File: src/rtl/imem_loader_pkg.sv
// Shared definitions for the instruction-memory loader: FSM state codes,
// the instruction memory depth and the word address helper.
package imem_loader_pkg;

  // Depth of the instruction memory in 32-bit words, shared with the memory itself
  localparam int unsigned IMEM_DEPTH = 256;

  // Loader FSM state encodings
  typedef logic [2:0] state_t;
  localparam logic [2:0] ST_IDLE   = 3'd0;
  localparam logic [2:0] ST_HDR_LO = 3'd1;
  localparam logic [2:0] ST_HDR_HI = 3'd2;
  localparam logic [2:0] ST_DATA   = 3'd3;
  localparam logic [2:0] ST_WRITE  = 3'd4;
  localparam logic [2:0] ST_DONE   = 3'd5;
  localparam logic [2:0] ST_ERR    = 3'd6;

  // Byte address of word number idx, counted from base (wraps modulo 2^32)
  function automatic logic [31:0] word_byte_addr(input logic [31:0] base,
                                                 input logic [8:0]  idx);
    return base + {21'd0, idx, 2'b00};
  endfunction

endpackage

File: src/rtl/imem_byte_assembler.sv
// Packs a stream of bytes into a little-endian 32-bit word. word_full_o flags
// that the byte presented this cycle completes the word, so the word register
// holds the complete word from the following cycle on.
module imem_byte_assembler (
  input  logic        clk_i,
  input  logic        rst_i,
  input  logic        clear_i,
  input  logic        byte_en_i,
  input  logic [7:0]  byte_in_i,
  output logic [31:0] word_o,
  output logic        word_full_o
);

  logic [1:0]  idx_q, idx_d;
  logic [31:0] word_q, word_d;

  // Next-state: clear restarts at byte 0, otherwise each enabled byte lands in its lane
  always_comb begin
    idx_d  = idx_q;
    word_d = word_q;
    if (clear_i) begin
      idx_d  = 2'd0;
      word_d = 32'd0;
    end else if (byte_en_i) begin
      case (idx_q)
        2'd0:    word_d[7:0]   = byte_in_i;
        2'd1:    word_d[15:8]  = byte_in_i;
        2'd2:    word_d[23:16] = byte_in_i;
        default: word_d[31:24] = byte_in_i;
      endcase
      idx_d = idx_q + 2'd1;
    end
  end

  // Byte index and word register
  always_ff @(posedge clk_i or posedge rst_i) begin
    if (rst_i) begin
      idx_q  <= 2'd0;
      word_q <= 32'd0;
    end else begin
      idx_q  <= idx_d;
      word_q <= word_d;
    end
  end

  assign word_o      = word_q;
  assign word_full_o = byte_en_i && !clear_i && (idx_q == 2'd3);

endmodule

File: src/rtl/imem_loader.sv
// Instruction memory writer: takes a length-prefixed byte stream, assembles
// little-endian words and writes them to consecutive word addresses starting
// at BASE_ADDR. Holds the CPU in reset until a load finishes successfully.
module imem_loader
  import imem_loader_pkg::*;
#(
  parameter int unsigned DEPTH     = IMEM_DEPTH,
  parameter logic [31:0] BASE_ADDR = 32'h0000_0000
) (
  input  logic        clk_i,
  input  logic        rst_i,
  input  logic        start_i,
  input  logic        rx_valid_i,
  input  logic [7:0]  rx_data_i,
  output logic        rx_ready_o,
  output logic        mem_we_o,
  output logic [31:0] mem_addr_o,
  output logic [31:0] mem_wdata_o,
  output logic        cpu_hold_o,
  output logic        load_done_o,
  output logic        load_err_o,
  output logic [8:0]  words_loaded_o
);

  state_t      state_q, state_d;
  logic [7:0]  n_lo_q, n_lo_d;
  logic [15:0] n_q, n_d;
  logic [8:0]  words_q, words_d;
  logic        hold_q, hold_d;
  logic        err_q, err_d;
  logic [31:0] wdata_q, wdata_d;

  logic        transfer;
  logic        asm_clear;
  logic        asm_byte_en;
  logic [31:0] asm_word;
  logic        asm_full;
  logic [15:0] hdr_n;

  assign rx_ready_o = (state_q == ST_HDR_LO) || (state_q == ST_HDR_HI) ||
                      (state_q == ST_DATA);
  assign transfer   = rx_valid_i && rx_ready_o;
  assign hdr_n      = {rx_data_i, n_lo_q};

  imem_byte_assembler u_asm (
    .clk_i       (clk_i),
    .rst_i       (rst_i),
    .clear_i     (asm_clear),
    .byte_en_i   (asm_byte_en),
    .byte_in_i   (rx_data_i),
    .word_o      (asm_word),
    .word_full_o (asm_full)
  );

  // Loader FSM next-state; cpu_hold drops on entry to DONE so it is low during the done pulse
  always_comb begin
    state_d     = state_q;
    n_lo_d      = n_lo_q;
    n_d         = n_q;
    words_d     = words_q;
    hold_d      = hold_q;
    err_d       = err_q;
    wdata_d     = wdata_q;
    asm_clear   = 1'b0;
    asm_byte_en = 1'b0;
    case (state_q)
      ST_IDLE: begin
        if (start_i) begin
          state_d   = ST_HDR_LO;
          err_d     = 1'b0;
          words_d   = 9'd0;
          hold_d    = 1'b1;
          asm_clear = 1'b1;
        end
      end
      ST_HDR_LO: begin
        if (transfer) begin
          n_lo_d  = rx_data_i;
          state_d = ST_HDR_HI;
        end
      end
      ST_HDR_HI: begin
        if (transfer) begin
          n_d = hdr_n;
          if (hdr_n == 16'd0) begin
            state_d = ST_DONE;
            hold_d  = 1'b0;
          end else if (32'(hdr_n) > DEPTH) begin
            state_d = ST_ERR;
          end else begin
            state_d = ST_DATA;
          end
        end
      end
      ST_DATA: begin
        if (transfer) begin
          asm_byte_en = 1'b1;
          if (asm_full) begin
            state_d = ST_WRITE;
          end
        end
      end
      ST_WRITE: begin
        wdata_d = asm_word;
        words_d = words_q + 9'd1;
        if ({7'd0, words_q} + 16'd1 == n_q) begin
          state_d = ST_DONE;
          hold_d  = 1'b0;
        end else begin
          state_d = ST_DATA;
        end
      end
      ST_DONE: begin
        state_d = ST_IDLE;
      end
      ST_ERR: begin
        err_d   = 1'b1;
        state_d = ST_IDLE;
      end
      default: begin
        state_d = ST_IDLE;
      end
    endcase
  end

  // Loader state registers
  always_ff @(posedge clk_i or posedge rst_i) begin
    if (rst_i) begin
      state_q <= ST_IDLE;
      n_lo_q  <= 8'd0;
      n_q     <= 16'd0;
      words_q <= 9'd0;
      hold_q  <= 1'b1;
      err_q   <= 1'b0;
      wdata_q <= 32'd0;
    end else begin
      state_q <= state_d;
      n_lo_q  <= n_lo_d;
      n_q     <= n_d;
      words_q <= words_d;
      hold_q  <= hold_d;
      err_q   <= err_d;
      wdata_q <= wdata_d;
    end
  end

  assign mem_we_o       = (state_q == ST_WRITE);
  assign mem_addr_o     = word_byte_addr(BASE_ADDR, words_q);
  assign mem_wdata_o    = (state_q == ST_WRITE) ? asm_word : wdata_q;
  assign cpu_hold_o     = hold_q;
  assign load_done_o    = (state_q == ST_DONE);
  assign load_err_o     = err_q;
  assign words_loaded_o = words_q;

endmodule

File: config.mk
export PLATFORM = ihp-sg13g2
export DESIGN_NAME = imem_loader
export DESIGN_NICKNAME = d
export VERILOG_FILES = /design/src/rtl/imem_loader_pkg.sv /design/src/rtl/imem_byte_assembler.sv /design/src/rtl/imem_loader.sv
export SDC_FILE = /design/constraint.sdc
export NUM_CORES = 1
export LEC_CHECK = 0
export ABC_CLOCK_PERIOD_IN_PS = 2800
export BUFFER_PORTS_ARGS = -buffer_cell sg13g2_buf_2
export CAP_MARGIN = 20
export CORE_MARGIN = 35
export CORE_UTILIZATION = 25
export CTS_CLUSTER_SIZE = 7
export DETAILED_ROUTE_END_ITERATION = 8
export HOLD_SLACK_MARGIN = 0.05
export PLACE_DENSITY = 0.46
export SETUP_SLACK_MARGIN = 0.4
export SKIP_LAST_GASP = 1
export SLEW_MARGIN = 30
export SYNTH_ARGS = -nofsm -noshare
export SYNTH_HDL_FRONTEND = slang
export SYNTH_SLANG_ARGS = --single-unit
File: constraint.sdc
create_clock -name clk_i -period 2.8 [get_ports clk_i]
set_clock_uncertainty 0.1 [all_clocks]
set_input_delay 0.42 -clock clk_i [delete_from_list [all_inputs] [get_ports clk_i]]
set_output_delay 0.42 -clock clk_i [all_outputs]
set_load 0.02 [all_outputs]
Word level (Yosys, flattened, before mapping)
Index checks and enable logic that the tools add are counted.
{"block": "word_totals", "mem_bits_rw": 0, "register_bits": 104, "memories": 0, "elab_cells": 92, "out_inout_bits": 78, "latch_bits": 0, "in_bits": 12, "romBits": 0}
{"block": "op_classes", "n_lt_le_gt_ge": 1, "muxes": 31, "n_eq_ne": 18, "n_bitwise": 0, "addsub": 3, "mul": 0, "reduce_logical": 27, "div_mod_pow": 0, "shift": 0}
{"cell": "32-bit 2-to-1 mux", "n": 3}
{"cell": "8-bit 2-to-1 mux", "n": 4}
{"cell": "3-bit 2-to-1 mux", "n": 8}
{"cell": "9-bit one-hot mux with 2 select lines", "n": 1}
{"cell": "10-bit by 16-bit equality test with 1-bit output", "n": 1}
{"cell": "16-bit by 9-bit greater-than comparator with 1-bit output (second input constant)", "n": 1}
{"cell": "16-bit zero test", "n": 1}
{"cell": "2-bit AND reduction", "n": 8}
{"cell": "3-bit one-hot mux with 5 select lines", "n": 1}
{"cell": "2-bit nonzero test", "n": 6}
{"cell": "9-bit by 1-bit adder with 10-bit output (second input constant)", "n": 1}
{"cell": "2-bit != test (second input constant)", "n": 5}
{"cell": "5-bit AND reduction", "n": 2}
{"cell": "9-bit by 1-bit adder with 9-bit output (second input constant)", "n": 1}
{"cell": "3-bit equality test (second input constant)", "n": 3}
{"cell": "1-bit 2-to-1 mux", "n": 9}
{"cell": "9-bit 2-to-1 mux", "n": 1}
{"cell": "3-bit by 2-bit equality test with 1-bit output (second input constant)", "n": 2}
{"cell": "2-bit by 1-bit != test with 1-bit output (second input constant)", "n": 3}
{"cell": "2-bit equality test (second input constant)", "n": 2}
{"cell": "2-bit 2-to-1 mux", "n": 2}
{"cell": "3-bit by 1-bit equality test with 1-bit output (second input constant)", "n": 1}
{"cell": "1-bit logical AND", "n": 3}
{"cell": "3-bit zero test", "n": 1}
{"cell": "other kinds (9)", "n": 10}

Depth between registers and ports, before layout
Gate-level depths: netlist of run 1.
{"block": "logic_depth", "depth_word": 11, "ltp_mapped": 8}

By module
Synthesis of run 1 repeated with hierarchy kept, for this count alone.
{"block": "unflattened", "hier_cells": 444, "hier_area_um2": 8865.0}
{"module": "imem_loader", "seq_area_each_um2": 3429.2, "cells_each": 308, "instances": 1, "area_each_um2": 6076.3}
{"module": "imem_byte_assembler", "seq_area_each_um2": 1665.6, "cells_each": 136, "instances": 1, "area_each_um2": 2788.7}

Worst setup path after synthesis of run 1
No wires, ideal clock.
{"block": "synth_timing", "path_kind": "reg-to-output", "from": "register state_q[1]", "to": "output port mem_wdata_o[23]", "n_path_buf": 3, "t_arrival_ps": 983, "required_ps": 2280, "stages_incl_launch_ff": 7, "path_slack_ps": 1297, "cell_sequence": "dfrbpq_1 buf_2 nor2_1 nand2_1 buf_2 buf_2 mux2_1"}
{"block": "synth_via", "elab_chain_cells": 2}
{"item": "start: declaration", "line_no": "imem_loader.sv:25", "source": "state_t state_q, state_d;"}
{"item": "start signal: assignment", "line_no": "imem_loader.sv:137", "source": "state_q <= state_d;"}
{"item": "3-bit equality test", "line_no": "imem_loader.sv:149", "source": "assign mem_wdata_o = (state_q == ST_WRITE) ? asm_word : wdata_q;"}
{"item": "32-bit 2-to-1 mux"}
{"item": "end: declaration", "line_no": "imem_loader.sv:18", "source": "output logic [31:0] mem_wdata_o,"}
No other way between the ends.

Worst setup path after layout of run 1
{"block": "layout_timing", "from": "register state_q[0]", "to": "output port mem_wdata_o[18]"}
Same word-level chain as after synthesis.

==> results of run 1 <==
==> worst reg2reg max path, stage by stage (launching register included) <==
cell and delay [ns]:
sg13g2_dfrbpq_1 0.21, sg13g2_buf_1 0.15, sg13g2_and4_1 0.25, sg13g2_and3_1 0.25, sg13g2_mux2_1 0.20, sg13g2_or4_1 0.18
sg13g2_nand3_1 0.10, sg13g2_a21o_1 0.13
==> stage by stage <==
step / worst slack (ns) / instance area (um^2) / hold WS (ns) / power (W)
2_1_floorplan: 1.16 / 8870 / 0.175 / 0.00373
3_3_place_gp: 1.06 / 9320 / 0.194 / 0.00414
3_5_place_dp: 1.02 / 9320 / 0.197 / 0.00415
4_1_cts: 0.678 / 10100 / 0.205 / 0.00547
5_1_grt: 0.553 / 10100 / 0.220 / 0.00567
6_report: 0.719 / 10100 / 0.199 / 0.00540
==> metal layers <==
layer	GRT usage [%]	vias to the layer above	wire (um)
Metal1	-	1703	-
Metal2	8.42	1528	9100
Metal3	7.10	42	9620
Metal4	0	0	242
Metal5	0	-	0
==> cells in the final DEF, fill, tap and decap left out, types with 9 or more instances in the layout <==
master,instances
sg13g2_dfrbpq_1,104
sg13g2_mux2_1,74
sg13g2_buf_2,66
sg13g2_nand2_1,50
sg13g2_buf_1,37
sg13g2_a21oi_1,24
sg13g2_tielo,23
sg13g2_inv_1,21
sg13g2_nor2_1,18
sg13g2_buf_16,16
sg13g2_o21ai_1,13
sg13g2_and2_1,13
sg13g2_nand3_1,10
sg13g2_nor4_1,9
==> Yosys cell counts (2+ instances only) <==
master	count
sg13g2_xor2_1	4
sg13g2_a221oi_1	2
sg13g2_or2_1	3
sg13g2_buf_8	3
sg13g2_and3_1	4
sg13g2_buf_2	5
sg13g2_nand2b_1	2
sg13g2_nand2_1	50
sg13g2_nand3_1	10
sg13g2_nor2b_1	6
sg13g2_xnor2_1	8
sg13g2_a22oi_1	5
sg13g2_nor3_1	6
sg13g2_o21ai_1	13
sg13g2_nor2_2	2
sg13g2_a21oi_1	24
sg13g2_a21o_1	4
sg13g2_buf_1	40
sg13g2_and2_1	13
sg13g2_nor4_1	9
sg13g2_dfrbpq_1	104
sg13g2_nor2_1	18
sg13g2_nand4_1	2
sg13g2_mux2_1	74
sg13g2_inv_1	14
==> final timing paths <==
kind	endpoint	from	slack [ns]
max	mem_wdata_o[18]	state_q[0]$_DFFE_PP0P_	0.72
min	u_asm.word_o[26]$_DFFE_PP0P_	u_asm.word_o[26]$_DFFE_PP0P_	0.20
max reg2reg	state_q[1]$_DFFE_PP0P_	words_loaded_o[1]$_DFFE_PP0P_	1.11
min reg2reg	u_asm.word_o[26]$_DFFE_PP0P_	u_asm.word_o[26]$_DFFE_PP0P_	0.20
max in group asynchronous	words_loaded_o[7]$_DFFE_PP0P_	rst_i	1.55
min in group asynchronous	wdata_q[21]$_DFF_PP0_	rst_i	0.30
==> state kept, by name, indices dropped and copies added, names as in the netlist <==
register        count
u_asm.word_o       32
wdata_q            32
n_q                16
words_loaded_o      9
n_lo_q              8
state_q             3
u_asm.idx_q         2
cpu_hold_o          1
load_err_o          1
==> cell families (layout without fill, tap and decap cells) <==
family | after synthesis | after routing | synth area share (%)
buffers and inverters | 63 | 142 | 5.71
muxes | 74 | 74 | 15.4
DFF | 104 | 104 | 58.5
xor gates and xnor gates | 12 | 12 | 2.00
other | 1 | 23 | 0.0834
and+or+nand+nor | 129 | 129 | 12.7
AOI/OAI and AO/OA | 49 | 49 | 5.56
==> report_power, final <==
part / internal (W) / switching, W / total [W]
Sequential: 0.00267 / 0.000187 / 0.00286
Combinational: 0.000607 / 0.000638 / 0.00124
Clock: 0.000864 / 0.000433 / 0.00130
Total: 0.00414 / 0.00126 / 0.00540
==> final cells by class <==
| cell class | count | area, um^2 |
|---|---|---|
| Clock buffer | 17 | 749 |
| Sequential cell | 104 | 5090 |
| Fill cell | 2229 | 23700 |
| Tie cell | 23 | 167 |
| Inverter | 14 | 78.0 |
| Multi-Input combinational cell | 264 | 3110 |
| Timing Repair Buffer | 103 | 867 |
| Clock inverter | 8 | 43.5 |
==> impl_summary.txt, run 1 <==
----------------------------------------------------
[Drt]
  Remaining design rule violation count ... 0
  Post-detailed-route via-to-cell ratio ... 6.14
  Initial DRT Pass Iterations ... 4
  Mean routed wirelength per cell ... 35.6 um
  Final antenna-violating net count ... 0
  Routed wire length ... 19000 um
  Overall via count from detail_route ... 3273
  Starting DRT DRC Count ... 99

[Synth]
  Part of the Yosys area used for sequential elements ... 58.5%
  Leading cell types by total area after synthesis ... sg13g2_dfrbpq_1, sg13g2_mux2_1, sg13g2_nand2_1
  Share of Yosys cell area claimed by the top area cell type ... 58.5%
  Largest area contributor in the synthesized netlist ... sg13g2_dfrbpq_1
  Number of synthesized register bits ... 104
  Synth Flop Type ... sg13g2_dfrbpq_1
  Synthesized cell area ... 8710 um^2
  Cell count after synthesis ... 432
  Avg Synthesized Cell Area ... 20.2 um^2
  Number of distinct library cell variants in the gate-level netlist after synthesis ... 32
  Number of warning messages in the yosys log ... 1

[GRT]
  Total routing resource utilization after global routing ... 3.86%
  Grt total ovfl ... 0
  Global-route wire length before repair ... 27500 um
  Vias in the first global route ... 3548
  Initial antenna violation count ... 0
  Largest net degree at the start of global routing ... 17

[Clock tree]
  Clock latency on the worst-skew pair ... 0.30 ns
  Longest Clk Path Bufs ... 2
  Clock tree sinks ... 104
  Number of buffers added by the clock tree synthesis step ... 17
  Root cell of the clock tree ... sg13g2_buf_8
  Quantity of gates resized following cts ... 0
  Clock tree from TritonCTS ... built
  Clock transition at the registers of the reported paths ... 0.03 ns
  Number of buffers inserted to repair setup after CTS ... 0
  CTS H-Tree Depth ... 4
  Hold buffer count at cts ... 0

[Timing]
  Slew HR ... 86.3%
  RSZ-0062 raised after global routing ... no
  Setup TNS Final ... 0 ns
  Final Hold Vio Count ... 0
  Time the worst path needs with I/O delays and setup ... 2.08 ns
  Post-route clock period utilization ... 74.3%
  Peak clock frequency supported by timing ... 0.481 GHz
  Final-report max-slew violation count ... 0
  Transition at the pin with the smallest max-transition slack ... 0.343 ns
  Count of final setup violators ... 0
  Number of max-fanout violations in the final report ... 1

[Worst setup path]
  Cells along the critical path ... nor2_1 -> nand2_1 -> buf_1 -> buf_1 -> mux2_1 -> buf_2
  Critical Path AT ... 1.56 ns
  Endpoint kind of the worst setup timing path ... primary output
  Critical Path Fanout Max ... 8
  WP buf/inv ... 3
  Required time at the endpoint of the critical path ... 2.28 ns
  Largest delay contributor family on the critical path ... buffers and inverters
  Dominant cell type by count on the critical path ... sg13g2_buf_1
  Kind of critical path ... reg2out
  Number of cell instances on the worst register-to-register path ... 7
  Instance count on the critical path ... 6
  Largest stage delay, worst path ... 0.28 ns
  Master of the slowest instance on the critical path ... sg13g2_buf_1
  Critical Path Start Type ... flip-flop

[Place]
  Detailed Place HPWL ... 14700 um
  Placed instance count ... 508
  IO buf count ... 66
  Global placement routability congestion ... 0.541

[Floorplan]
  DIE WIDTH ... 257 um
  Tap cell count ... 0
  Initial core utilization ... 25.8%
  Total Die Area ... 65900 um^2
  Row Count ... 48
  Height of the die ... 257 um
  I/O pin count ... 90
  Floorplan core area ... 33800 um^2

[Status]
  Run status ... finished, violations left
  Failing checks ... fanout limit

[Cells and area]
  Area growth from synthesis to layout ... 16.1%
  Share of final-layout standard cells stronger than drive strength 1 ... 16.5%
  Net count of the finished layout ... 539
  Non-filler instance count after layout ... 533
  Diodes inserted ... 0
  Final Core Density ... 29.9%

[Power and ir drop]
  Largest voltage drop on the vdd net ... 4.96 mV
  P_leak ... 1540 nW
  Power density cells ... 534 nW/um^2

[Hold path]
  Class of the tightest hold or removal check ... reg2reg
  Min-Delay Path Depth ... 2

[Flow run]
  Maximum capacitance violations ... 0

----------------------------------------------------
No activity file was read; power rests on OpenSTA's default activity.
==> inputs of run 2 (changes only) <==
- ABC_AREA: unset -> 1
- ABC_CLOCK_PERIOD_IN_PS: 2800 -> 1900
- PLACE_DENSITY: 0.46 -> 0.48
- clock period: 2.8 -> 1.9 ns (I/O delays scaled with it)
==> run 2 against run 1 <==
The flow still finishes with violations (fanout limit). Non-clock buffer count is 69 higher. Total power increased by 84%. Sequential share of layout area down 5.8 points.
==> impl_summary.txt, run 2 <==
----------------------------------------------------
[Drt]
  Detailed-routing wirelength on Metal2 ... 10400 um (was 9100 um)
  Mean routed wirelength per cell ... 28.4 um (was 35.6 um)
  Metal4 routed wirelength ... 218 um (was 242 um)
  Post-detailed-route via-to-cell ratio ... 5.35 (was 6.14)
  Routed wire length ... 19900 um (was 19000 um)
  Final antenna-violating net count ... 0 (unchanged)
  Overall via count from detail_route ... 3752 (was 3273)
  Remaining design rule violation count ... 0 (unchanged)
  Routed wl Metal3 ... 9300 um (was 9620 um)
  Initial DRT Pass Iterations ... 4 (unchanged)
  Starting DRT DRC Count ... 165 (was 99)

[Worst setup path]
  RR Startpoint ... state_q[0]$_DFFE_PP0P_ (was words_loaded_o[1]$_DFFE_PP0P_)
  Endpoint of the lowest-slack register-to-register path ... wdata_q[11]$_DFF_PP0_ (was state_q[1]$_DFFE_PP0P_)
  Number of cell instances on the worst register-to-register path ... 17 (was 7)
  Required time at the endpoint of the critical path ... 1.51 ns (was 2.28 ns)
  Endpoint kind of the worst setup timing path ... primary output (unchanged)
  Worst reg2reg setup slack ... 0.33 ns (was 1.11 ns)
  Critical Path Start Type ... flip-flop (unchanged)
  Kind of critical path ... reg2out (unchanged)
  Critical Path Fanout Max ... 8 (unchanged)
  Critical Path AT ... 1.21 ns (was 1.56 ns)

[Timing]
  RSZ-0062 raised after global routing ... yes (was no)
  Post-route clock period utilization ... 83.8%
  Transition at the pin with the smallest max-transition slack ... 0.315 ns (was 0.343 ns)
  Count of final setup violators ... 0 (unchanged)
  Number of max-fanout violations in the final report ... 1 (unchanged)
  Hold WS ... 0.104 ns (was 0.199 ns)
  Peak clock frequency supported by timing ... 0.628 GHz
  Slew HR ... 87.4% (was 86.3%)
  Setup TNS Final ... 0 ns (unchanged)
  Time the worst path needs with I/O delays and setup ... 1.59 ns
  Final-report max-slew violation count ... 0 (unchanged)
  Final Hold Vio Count ... 0 (unchanged)

[Cells and area]
  Storage element area ... 5110 um^2 (was 5090 um^2)
  Most frequent cells in the layout ... sg13g2_dfrbpq_1, sg13g2_nand2_1, sg13g2_buf_1 (was sg13g2_dfrbpq_1, sg13g2_mux2_1, sg13g2_buf_2)
  Share of final-layout standard cells stronger than drive strength 1 ... 25.7% (was 16.5%)
  Diodes inserted ... 0 (unchanged)
  Area of the multi-input gates ... 2930 um^2 (was 3110 um^2)
  Net count of the finished layout ... 707 (was 539)
  Area growth from synthesis to layout ... 33.3% (was 16.1%)
  Fillers ... 2197 (was 2229)
  Most common cell after layout, fill and taps aside ... sg13g2_dfrbpq_1 (unchanged)

[Synth]
  Most frequent cell after synthesis ... sg13g2_dfrbpq_1 (unchanged)
  Largest area contributor in the synthesized netlist ... sg13g2_dfrbpq_1 (unchanged)
  Avg Synthesized Cell Area ... 16.1 um^2 (was 20.2 um^2)
  Synthesized-area fraction occupied by ao, oa, aoi and oai cells ... 10.5% (was 5.56%)
  Leading cell types by count after synthesis ... sg13g2_dfrbpq_1, sg13g2_nand2_1, sg13g2_inv_1 (was sg13g2_dfrbpq_1, sg13g2_mux2_1, sg13g2_nand2_1)
  Multiplexer share of the synthesized area ... 2.53% (was 15.4%)
  Part of the Yosys area used for sequential elements ... 59.3% (was 58.5%)
  Number of warning messages in the yosys log ... 1 (unchanged)
  Largest family of logic cells by synthesized area ... simple AND/OR/NAND/NOR gates (was multiplexers)
  Leading cell types by total area after synthesis ... sg13g2_dfrbpq_1, sg13g2_nand2_1, sg13g2_o21ai_1 (was sg13g2_dfrbpq_1, sg13g2_mux2_1, sg13g2_nand2_1)
  Synth Flop Type ... sg13g2_dfrbpq_1 (unchanged)
  Synthesized cell area ... 8590 um^2 (was 8710 um^2)
  Share of synthesized cell area in and, or, nand and nor gates ... 18.1% (was 12.7%)
  Number of distinct library cell variants in the gate-level netlist after synthesis ... 26 (was 32)
  Number of synthesized register bits ... 104 (unchanged)
  Cell count after synthesis ... 535 (was 432)
  Share of Yosys cell area claimed by the top area cell type ... 59.3% (was 58.5%)
  Post-synthesis share of cell area spent on xor and xnor gates ... 0.676% (was 2.00%)

[GRT]
  Total routing resource utilization after global routing ... 3.99% (was 3.86%)
  Largest net degree at the start of global routing ... 17 (unchanged)
  Global-route wire length before repair ... 28800 um (was 27500 um)
  Initial antenna violation count ... 0 (unchanged)
  Vias in the first global route ... 3975 (was 3548)
  Grt total ovfl ... 0 (unchanged)

[Clock tree]
  Root cell of the clock tree ... sg13g2_buf_8 (unchanged)
  Number of buffers added by the clock tree synthesis step ... 17 (unchanged)
  Longest Clk Path Bufs ... 2 (unchanged)
  Clock latency on the worst-skew pair ... 0.30 ns (about the same)
  Clock tree sinks ... 104 (unchanged)
  Hold buffer count at cts ... 0 (unchanged)
  Clock tree from TritonCTS ... built (unchanged)
  Clock transition at the registers of the reported paths ... 0.03 ns (about the same)
  CTS H-Tree Depth ... 4 (unchanged)

[Floorplan]
  I/O pin count ... 90 (unchanged)
  Tap cell count ... 0 (unchanged)
  Total Die Area ... 65200 um^2 (was 65900 um^2)
  Row Count ... 48 (unchanged)
  Initial core utilization ... 25.6% (was 25.8%)
  Floorplan core area ... 33600 um^2 (was 33800 um^2)
  Height of the die ... 255 um (was 257 um)
  DIE WIDTH ... 255 um (was 257 um)

[Place]
  Global placement routability congestion ... 0.524 (was 0.541)
  Detailed Place HPWL ... 14900 um (was 14700 um)
  IO buf count ... 66 (unchanged)

[Hold path]
  Class of the tightest hold or removal check ... in2async (was reg2reg)

[Power and ir drop]
  Power density cells ... 870 nW/um^2 (was 534 nW/um^2)
  P_leak ... 1460 nW (was 1540 nW)
  Largest voltage drop on the vdd net ... 6.78 mV (was 4.96 mV)

[Status]
  Failing checks ... fanout limit (unchanged)
  Run status ... finished, violations left (unchanged)

[Flow run]
  Maximum capacitance violations ... 0 (unchanged)

----------------------------------------------------
## run 2: cell count changes after synthesis, sizes merged, moves of 6 or more
cell	change
inv	+51
a21oi	+12
mux2	-62
nand2	+53
and2	-11
nor4	-6
o21ai	+44
nor2	+40
## run 2: layout make-up
type / count / share of cell area, %
multi-input cells: 312 / 25.6
repair buffers: 172 / 18.2
clock inverters: 8 / 0.380
clock buffers: 17 / 6.54
flip-flops and latches: 104 / 44.6
inverters: 65 / 3.20
tie cells: 23 / 1.46
## run 2: through the flow
step                instance area, um^2  setup slack (ns)  instances  util, %  total power [W]
detailed placement                 9340             0.181        618     27.8          0.00700
floorplan                          8760             0.421        557        -          0.00608
finish                            11500             0.307        701     34.1          0.00996
global placement                   9340             0.190        618     27.8          0.00696
CTS                               11000             0.289        687     32.8          0.00963
global route                      11500             0.215        701     34.1           0.0105
## run 2: cells by family (layout without fill, tap and decap cells)
| logic type | count (synthesis) | count (layout) |
|---|---|---|
| AOI/OAI and AO/OA | 98 | 98 |
| xor gates and xnor gates | 4 | 4 |
| buffers and inverters | 118 | 262 |
| DFF | 104 | 104 |
| muxes | 12 | 12 |
| other | 1 | 23 |
| and+or+nand+nor | 198 | 198 |
## run 2: worst max path at each step
stage	startpoint	end	slack, ns	cells after the start
after floorplan	words_loaded_o[0]$_DFFE_PP0P_	cpu_hold_o$_DFFE_PP1P_	0.42	14
after global placement	words_loaded_o[2]$_DFFE_PP0P_	state_q[1]$_DFFE_PP0P_	0.19	11
after detailed placement	words_loaded_o[2]$_DFFE_PP0P_	cpu_hold_o$_DFFE_PP1P_	0.18	12
after CTS	state_q[0]$_DFFE_PP0P_	mem_wdata_o[27]	0.29	8
after global routing	state_q[0]$_DFFE_PP0P_	mem_wdata_o[2]	0.21	9
final	state_q[0]$_DFFE_PP0P_	mem_wdata_o[25]	0.31	8
## run 2: timing repair
item | 4_1_cts | 5_1_grt
endpoints found under the setup margin | 67 | 80
setup buffers | 44 | 14
pin swaps | 10 | 11
gates resized for setup | 72 | 41
## run 2: critical path, stage by stage, from the launching register on
cell             delay (ns)
sg13g2_dfrbpq_2        0.19
sg13g2_nor2_2          0.08
sg13g2_inv_2           0.05
sg13g2_nor2_2          0.06
sg13g2_buf_8           0.09
sg13g2_buf_16          0.08
sg13g2_buf_16          0.07
sg13g2_mux2_2          0.19
sg13g2_buf_8           0.09
## run 2: routing by layer
layer	share of wire [%]	GRT usage, %	up-vias
Metal1	-	-	2053
Metal2	52	9.24	1661
Metal3	47	6.94	38
Metal4	1.1	0	0
Metal5	0	0	-
## run 2: power by group
part           switching [W]  internal [W]
sequential          0.000255       0.00433
clock               0.000650       0.00127
combinational        0.00177       0.00168
==> inputs of run 3 (changes only) <==
- ABC_AREA: 1 -> 0
- ABC_CLOCK_PERIOD_IN_PS: 1900 -> 1400
- clock period: 1.9 -> 1.4 ns (I/O delays scaled with it)
==> run 3 against run 2 <==
Sequential power rose by 25%. Hold slack got worse by 0.034 ns. Sequential cell count did not move. First-iteration DRC count grew 3.0%. Non-clock buffer count up 9. The flow finishes with violations (fanout limit, setup timing). Utilization grew 2.0 points. Highest routed layer unchanged. Final cell count decreased by 12%. Routed wire length increased by 3.3%.
==> impl_summary.txt, run 3 (synthesis results as in run 1) <==
----------------------------------------------------
[Timing]
  Peak clock frequency supported by timing ... 0.677 GHz
  Number of max-fanout violations in the final report ... 1 (unchanged)
  Slew HR ... 89.9% (was 87.4%)
  Final Hold Vio Count ... 0 (unchanged)
  Time the worst path needs with I/O delays and setup ... 1.48 ns
  Post-route clock period utilization ... 105%
  RSZ-0062 raised after global routing ... yes (unchanged)
  Final-report max-slew violation count ... 0 (unchanged)
  Transition at the pin with the smallest max-transition slack ... 0.254 ns (was 0.315 ns)
  Worst Setup Slack, final ... -0.0761 ns (was 0.307 ns)
  Count of final setup violators ... 32 (was 0)

[Worst setup path]
  WP buf/inv ... 3 (was 5)
  Required time at the endpoint of the critical path ... 1.09 ns (was 1.51 ns)
  Largest stage delay, worst path ... 0.20 ns (was 0.19 ns)
  Critical Path AT ... 1.17 ns (was 1.21 ns)
  Dominant cell type by count on the critical path ... sg13g2_buf_8
  Endpoint of the lowest-slack register-to-register path ... state_q[1]$_DFFE_PP0P_ (was wdata_q[11]$_DFF_PP0_)
  Endpoint kind of the worst setup timing path ... primary output (unchanged)
  Master of the slowest instance on the critical path ... sg13g2_dfrbpq_2 (unchanged)
  RR Startpoint ... words_loaded_o[0]$_DFFE_PP0P_ (was state_q[0]$_DFFE_PP0P_)
  Kind of critical path ... reg2out (unchanged)
  Largest delay contributor family on the critical path ... buffers and inverters (unchanged)
  Worst reg2reg setup slack ... 0.01 ns (was 0.33 ns)
  Cells along the critical path ... nor2_2 -> nand2_2 -> buf_8 -> buf_16 -> mux2_2 -> buf_8 (was nor2_2 -> inv_2 -> nor2_2 -> buf_8 -> buf_16 -> buf_16 -> mux2_2 -> buf_8)
  Critical Path Start Type ... flip-flop (unchanged)
  Critical Path Fanout Max ... 6 (was 8)
  Number of cell instances on the worst register-to-register path ... 7 (was 17)

[Hold path]
  Beginning of the worst hold path ... rx_data_i[0]
  Class of the tightest hold or removal check ... in2reg (was in2async)
  Min-Delay Path Depth ... 3
  Endpoint of the worst hold-timing path ... u_asm.word_o[24]$_DFFE_PP0P_

[Floorplan]
  Floorplan core area ... 33800 um^2 (was 33600 um^2)
  Tap cell count ... 0 (unchanged)
  Total Die Area ... 65900 um^2 (was 65200 um^2)
  I/O pin count ... 90 (unchanged)
  DIE WIDTH ... 257 um (was 255 um)
  Initial core utilization ... 25.8% (was 25.6%)
  Row Count ... 48 (unchanged)
  Height of the die ... 257 um (was 255 um)

[Place]
  Placed instance count ... 530 (was 618)
  Pre-CTS setup slack ... -0.0335 ns (was 0.181 ns)
  Global placement routability congestion ... 0.539 (was 0.524)
  IO buf count ... 66 (unchanged)
  Detailed Place HPWL ... 15200 um (was 14900 um)

[Drt]
  Initial DRT Pass Iterations ... 4 (unchanged)
  Final antenna-violating net count ... 0 (unchanged)
  Overall via count from detail_route ... 3540 (was 3752)
  Remaining design rule violation count ... 0 (unchanged)
  Starting DRT DRC Count ... 170 (was 165)
  Routed wire length ... 20500 um (was 19900 um)
  Mean routed wirelength per cell ... 33.2 um (was 28.4 um)
  Post-detailed-route via-to-cell ratio ... 5.73 (was 5.35)

[Cells and area]
  Non-filler instance count after layout ... 618 (was 701)
  Area growth from synthesis to layout ... 39.9% (was 33.3%)
  Net count of the finished layout ... 617 (was 707)
  Final Core Density ... 36.1% (was 34.1%)
  Share of final-layout standard cells stronger than drive strength 1 ... 33.7% (was 25.7%)
  Most common cell after layout, fill and taps aside ... sg13g2_dfrbpq_1 (unchanged)
  Most frequent cells in the layout ... sg13g2_dfrbpq_1, sg13g2_buf_1, sg13g2_buf_8 (was sg13g2_dfrbpq_1, sg13g2_nand2_1, sg13g2_buf_1)
  Diodes inserted ... 0 (unchanged)

[Clock tree]
  Clock latency on the worst-skew pair ... 0.30 ns (about the same)
  Longest Clk Path Bufs ... 2 (unchanged)
  Hold buffer count at cts ... 0 (unchanged)
  Clock transition at the registers of the reported paths ... 0.03 ns (about the same)
  Clock tree from TritonCTS ... built (unchanged)
  Root cell of the clock tree ... sg13g2_buf_8 (unchanged)
  CTS H-Tree Depth ... 4 (unchanged)
  Clock tree sinks ... 104 (unchanged)
  Number of buffers added by the clock tree synthesis step ... 17 (unchanged)

[GRT]
  Total routing resource utilization after global routing ... 4.10% (was 3.99%)
  Global-route wire length before repair ... 29300 um (was 28800 um)
  Initial antenna violation count ... 0 (unchanged)
  Vias in the first global route ... 3810 (was 3975)
  Grt total ovfl ... 0 (unchanged)
  Largest net degree at the start of global routing ... 17 (unchanged)

[Flow run]
  Maximum capacitance violations ... 0 (unchanged)

[Status]
  Failing checks ... fanout limit, setup timing (was fanout limit)
  Run status ... finished, violations left (unchanged)

[Power and ir drop]
  P_leak ... 1460 nW (about the same)
  Power density cells ... 1010 nW/um^2 (was 870 nW/um^2)
  Largest voltage drop on the vdd net ... 12.9 mV (was 6.78 mV)

----------------------------------------------------
run 3: cell count changes in the layout (fill, tap and decap cells not counted), sizes merged, moves of 11 or more:
cell and delta:
o21ai -44, mux2 +62, nand2 -53, nor2 -40, and2 +11, a21oi -12, inv -51, buf +16
run 3: worst max path at each step:
stage / from / end / slack [ns] / depth (start not counted)
final: state_q[1]$_DFFE_PP0P_ / mem_wdata_o[14] / -0.08 / 6
after global routing: state_q[1]$_DFFE_PP0P_ / mem_wdata_o[17] / -0.16 / 6
after CTS: state_q[0]$_DFFE_PP0P_ / mem_wdata_o[17] / -0.09 / 6
after detailed placement: words_loaded_o[3]$_DFFE_PP0P_ / state_q[1]$_DFFE_PP0P_ / -0.03 / 6
after global placement: rx_data_i[3] / state_q[1]$_DFFE_PP0P_ / -0.02 / 7
after floorplan: words_loaded_o[0]$_DFFE_PP0P_ / state_q[1]$_DFFE_PP0P_ / -0.01 / 8
run 3: final cells by class:
type	instances	area (um^2)
Fill cell	2107	21600
Sequential cell	104	5120
Multi-Input combinational cell	264	3290
Timing Repair Buffer	181	2680
Clock buffer	24	800
Tie cell	23	167
Inverter	14	83.5
Clock inverter	8	43.5
run 3: timing repair:
item,CTS,global route
setup endpoints to repair,145,154
gates resized for setup,107,55
pin swaps,12,21
setup buffers,31,25
run 3: routing by layer:
layer   routed length (um)  track usage, %  up-vias
Metal1                   -               -     1879
Metal2               11000            9.88     1632
Metal3                9320            6.83       29
Metal4                 243               0        0
Metal5                   0               0        -
run 3: per-stage QoR:
stage	TNS, ns	hold WS, ns	total power [W]	cell area [um^2]
after detailed placement	-0.0588	0.196	0.00848	9650
after CTS	-2.07	0.0530	0.0120	11600
after global routing	-4.86	0.0612	0.0129	12200
after global placement	-0.0230	0.197	0.00847	9650
after floorplan	-0.0146	0.173	0.00771	9140
final	-1.87	0.0696	0.0124	12200
run 3: worst min-delay path: stages:
cell and delay [ns]:
sg13g2_buf_2 0.12, sg13g2_nand2_1 0.06, sg13g2_a21oi_1 0.05
run 3: power by group:
group          switching, W  internal, W
registers          0.000385      0.00536
clock network      0.000922      0.00179
logic               0.00156      0.00234
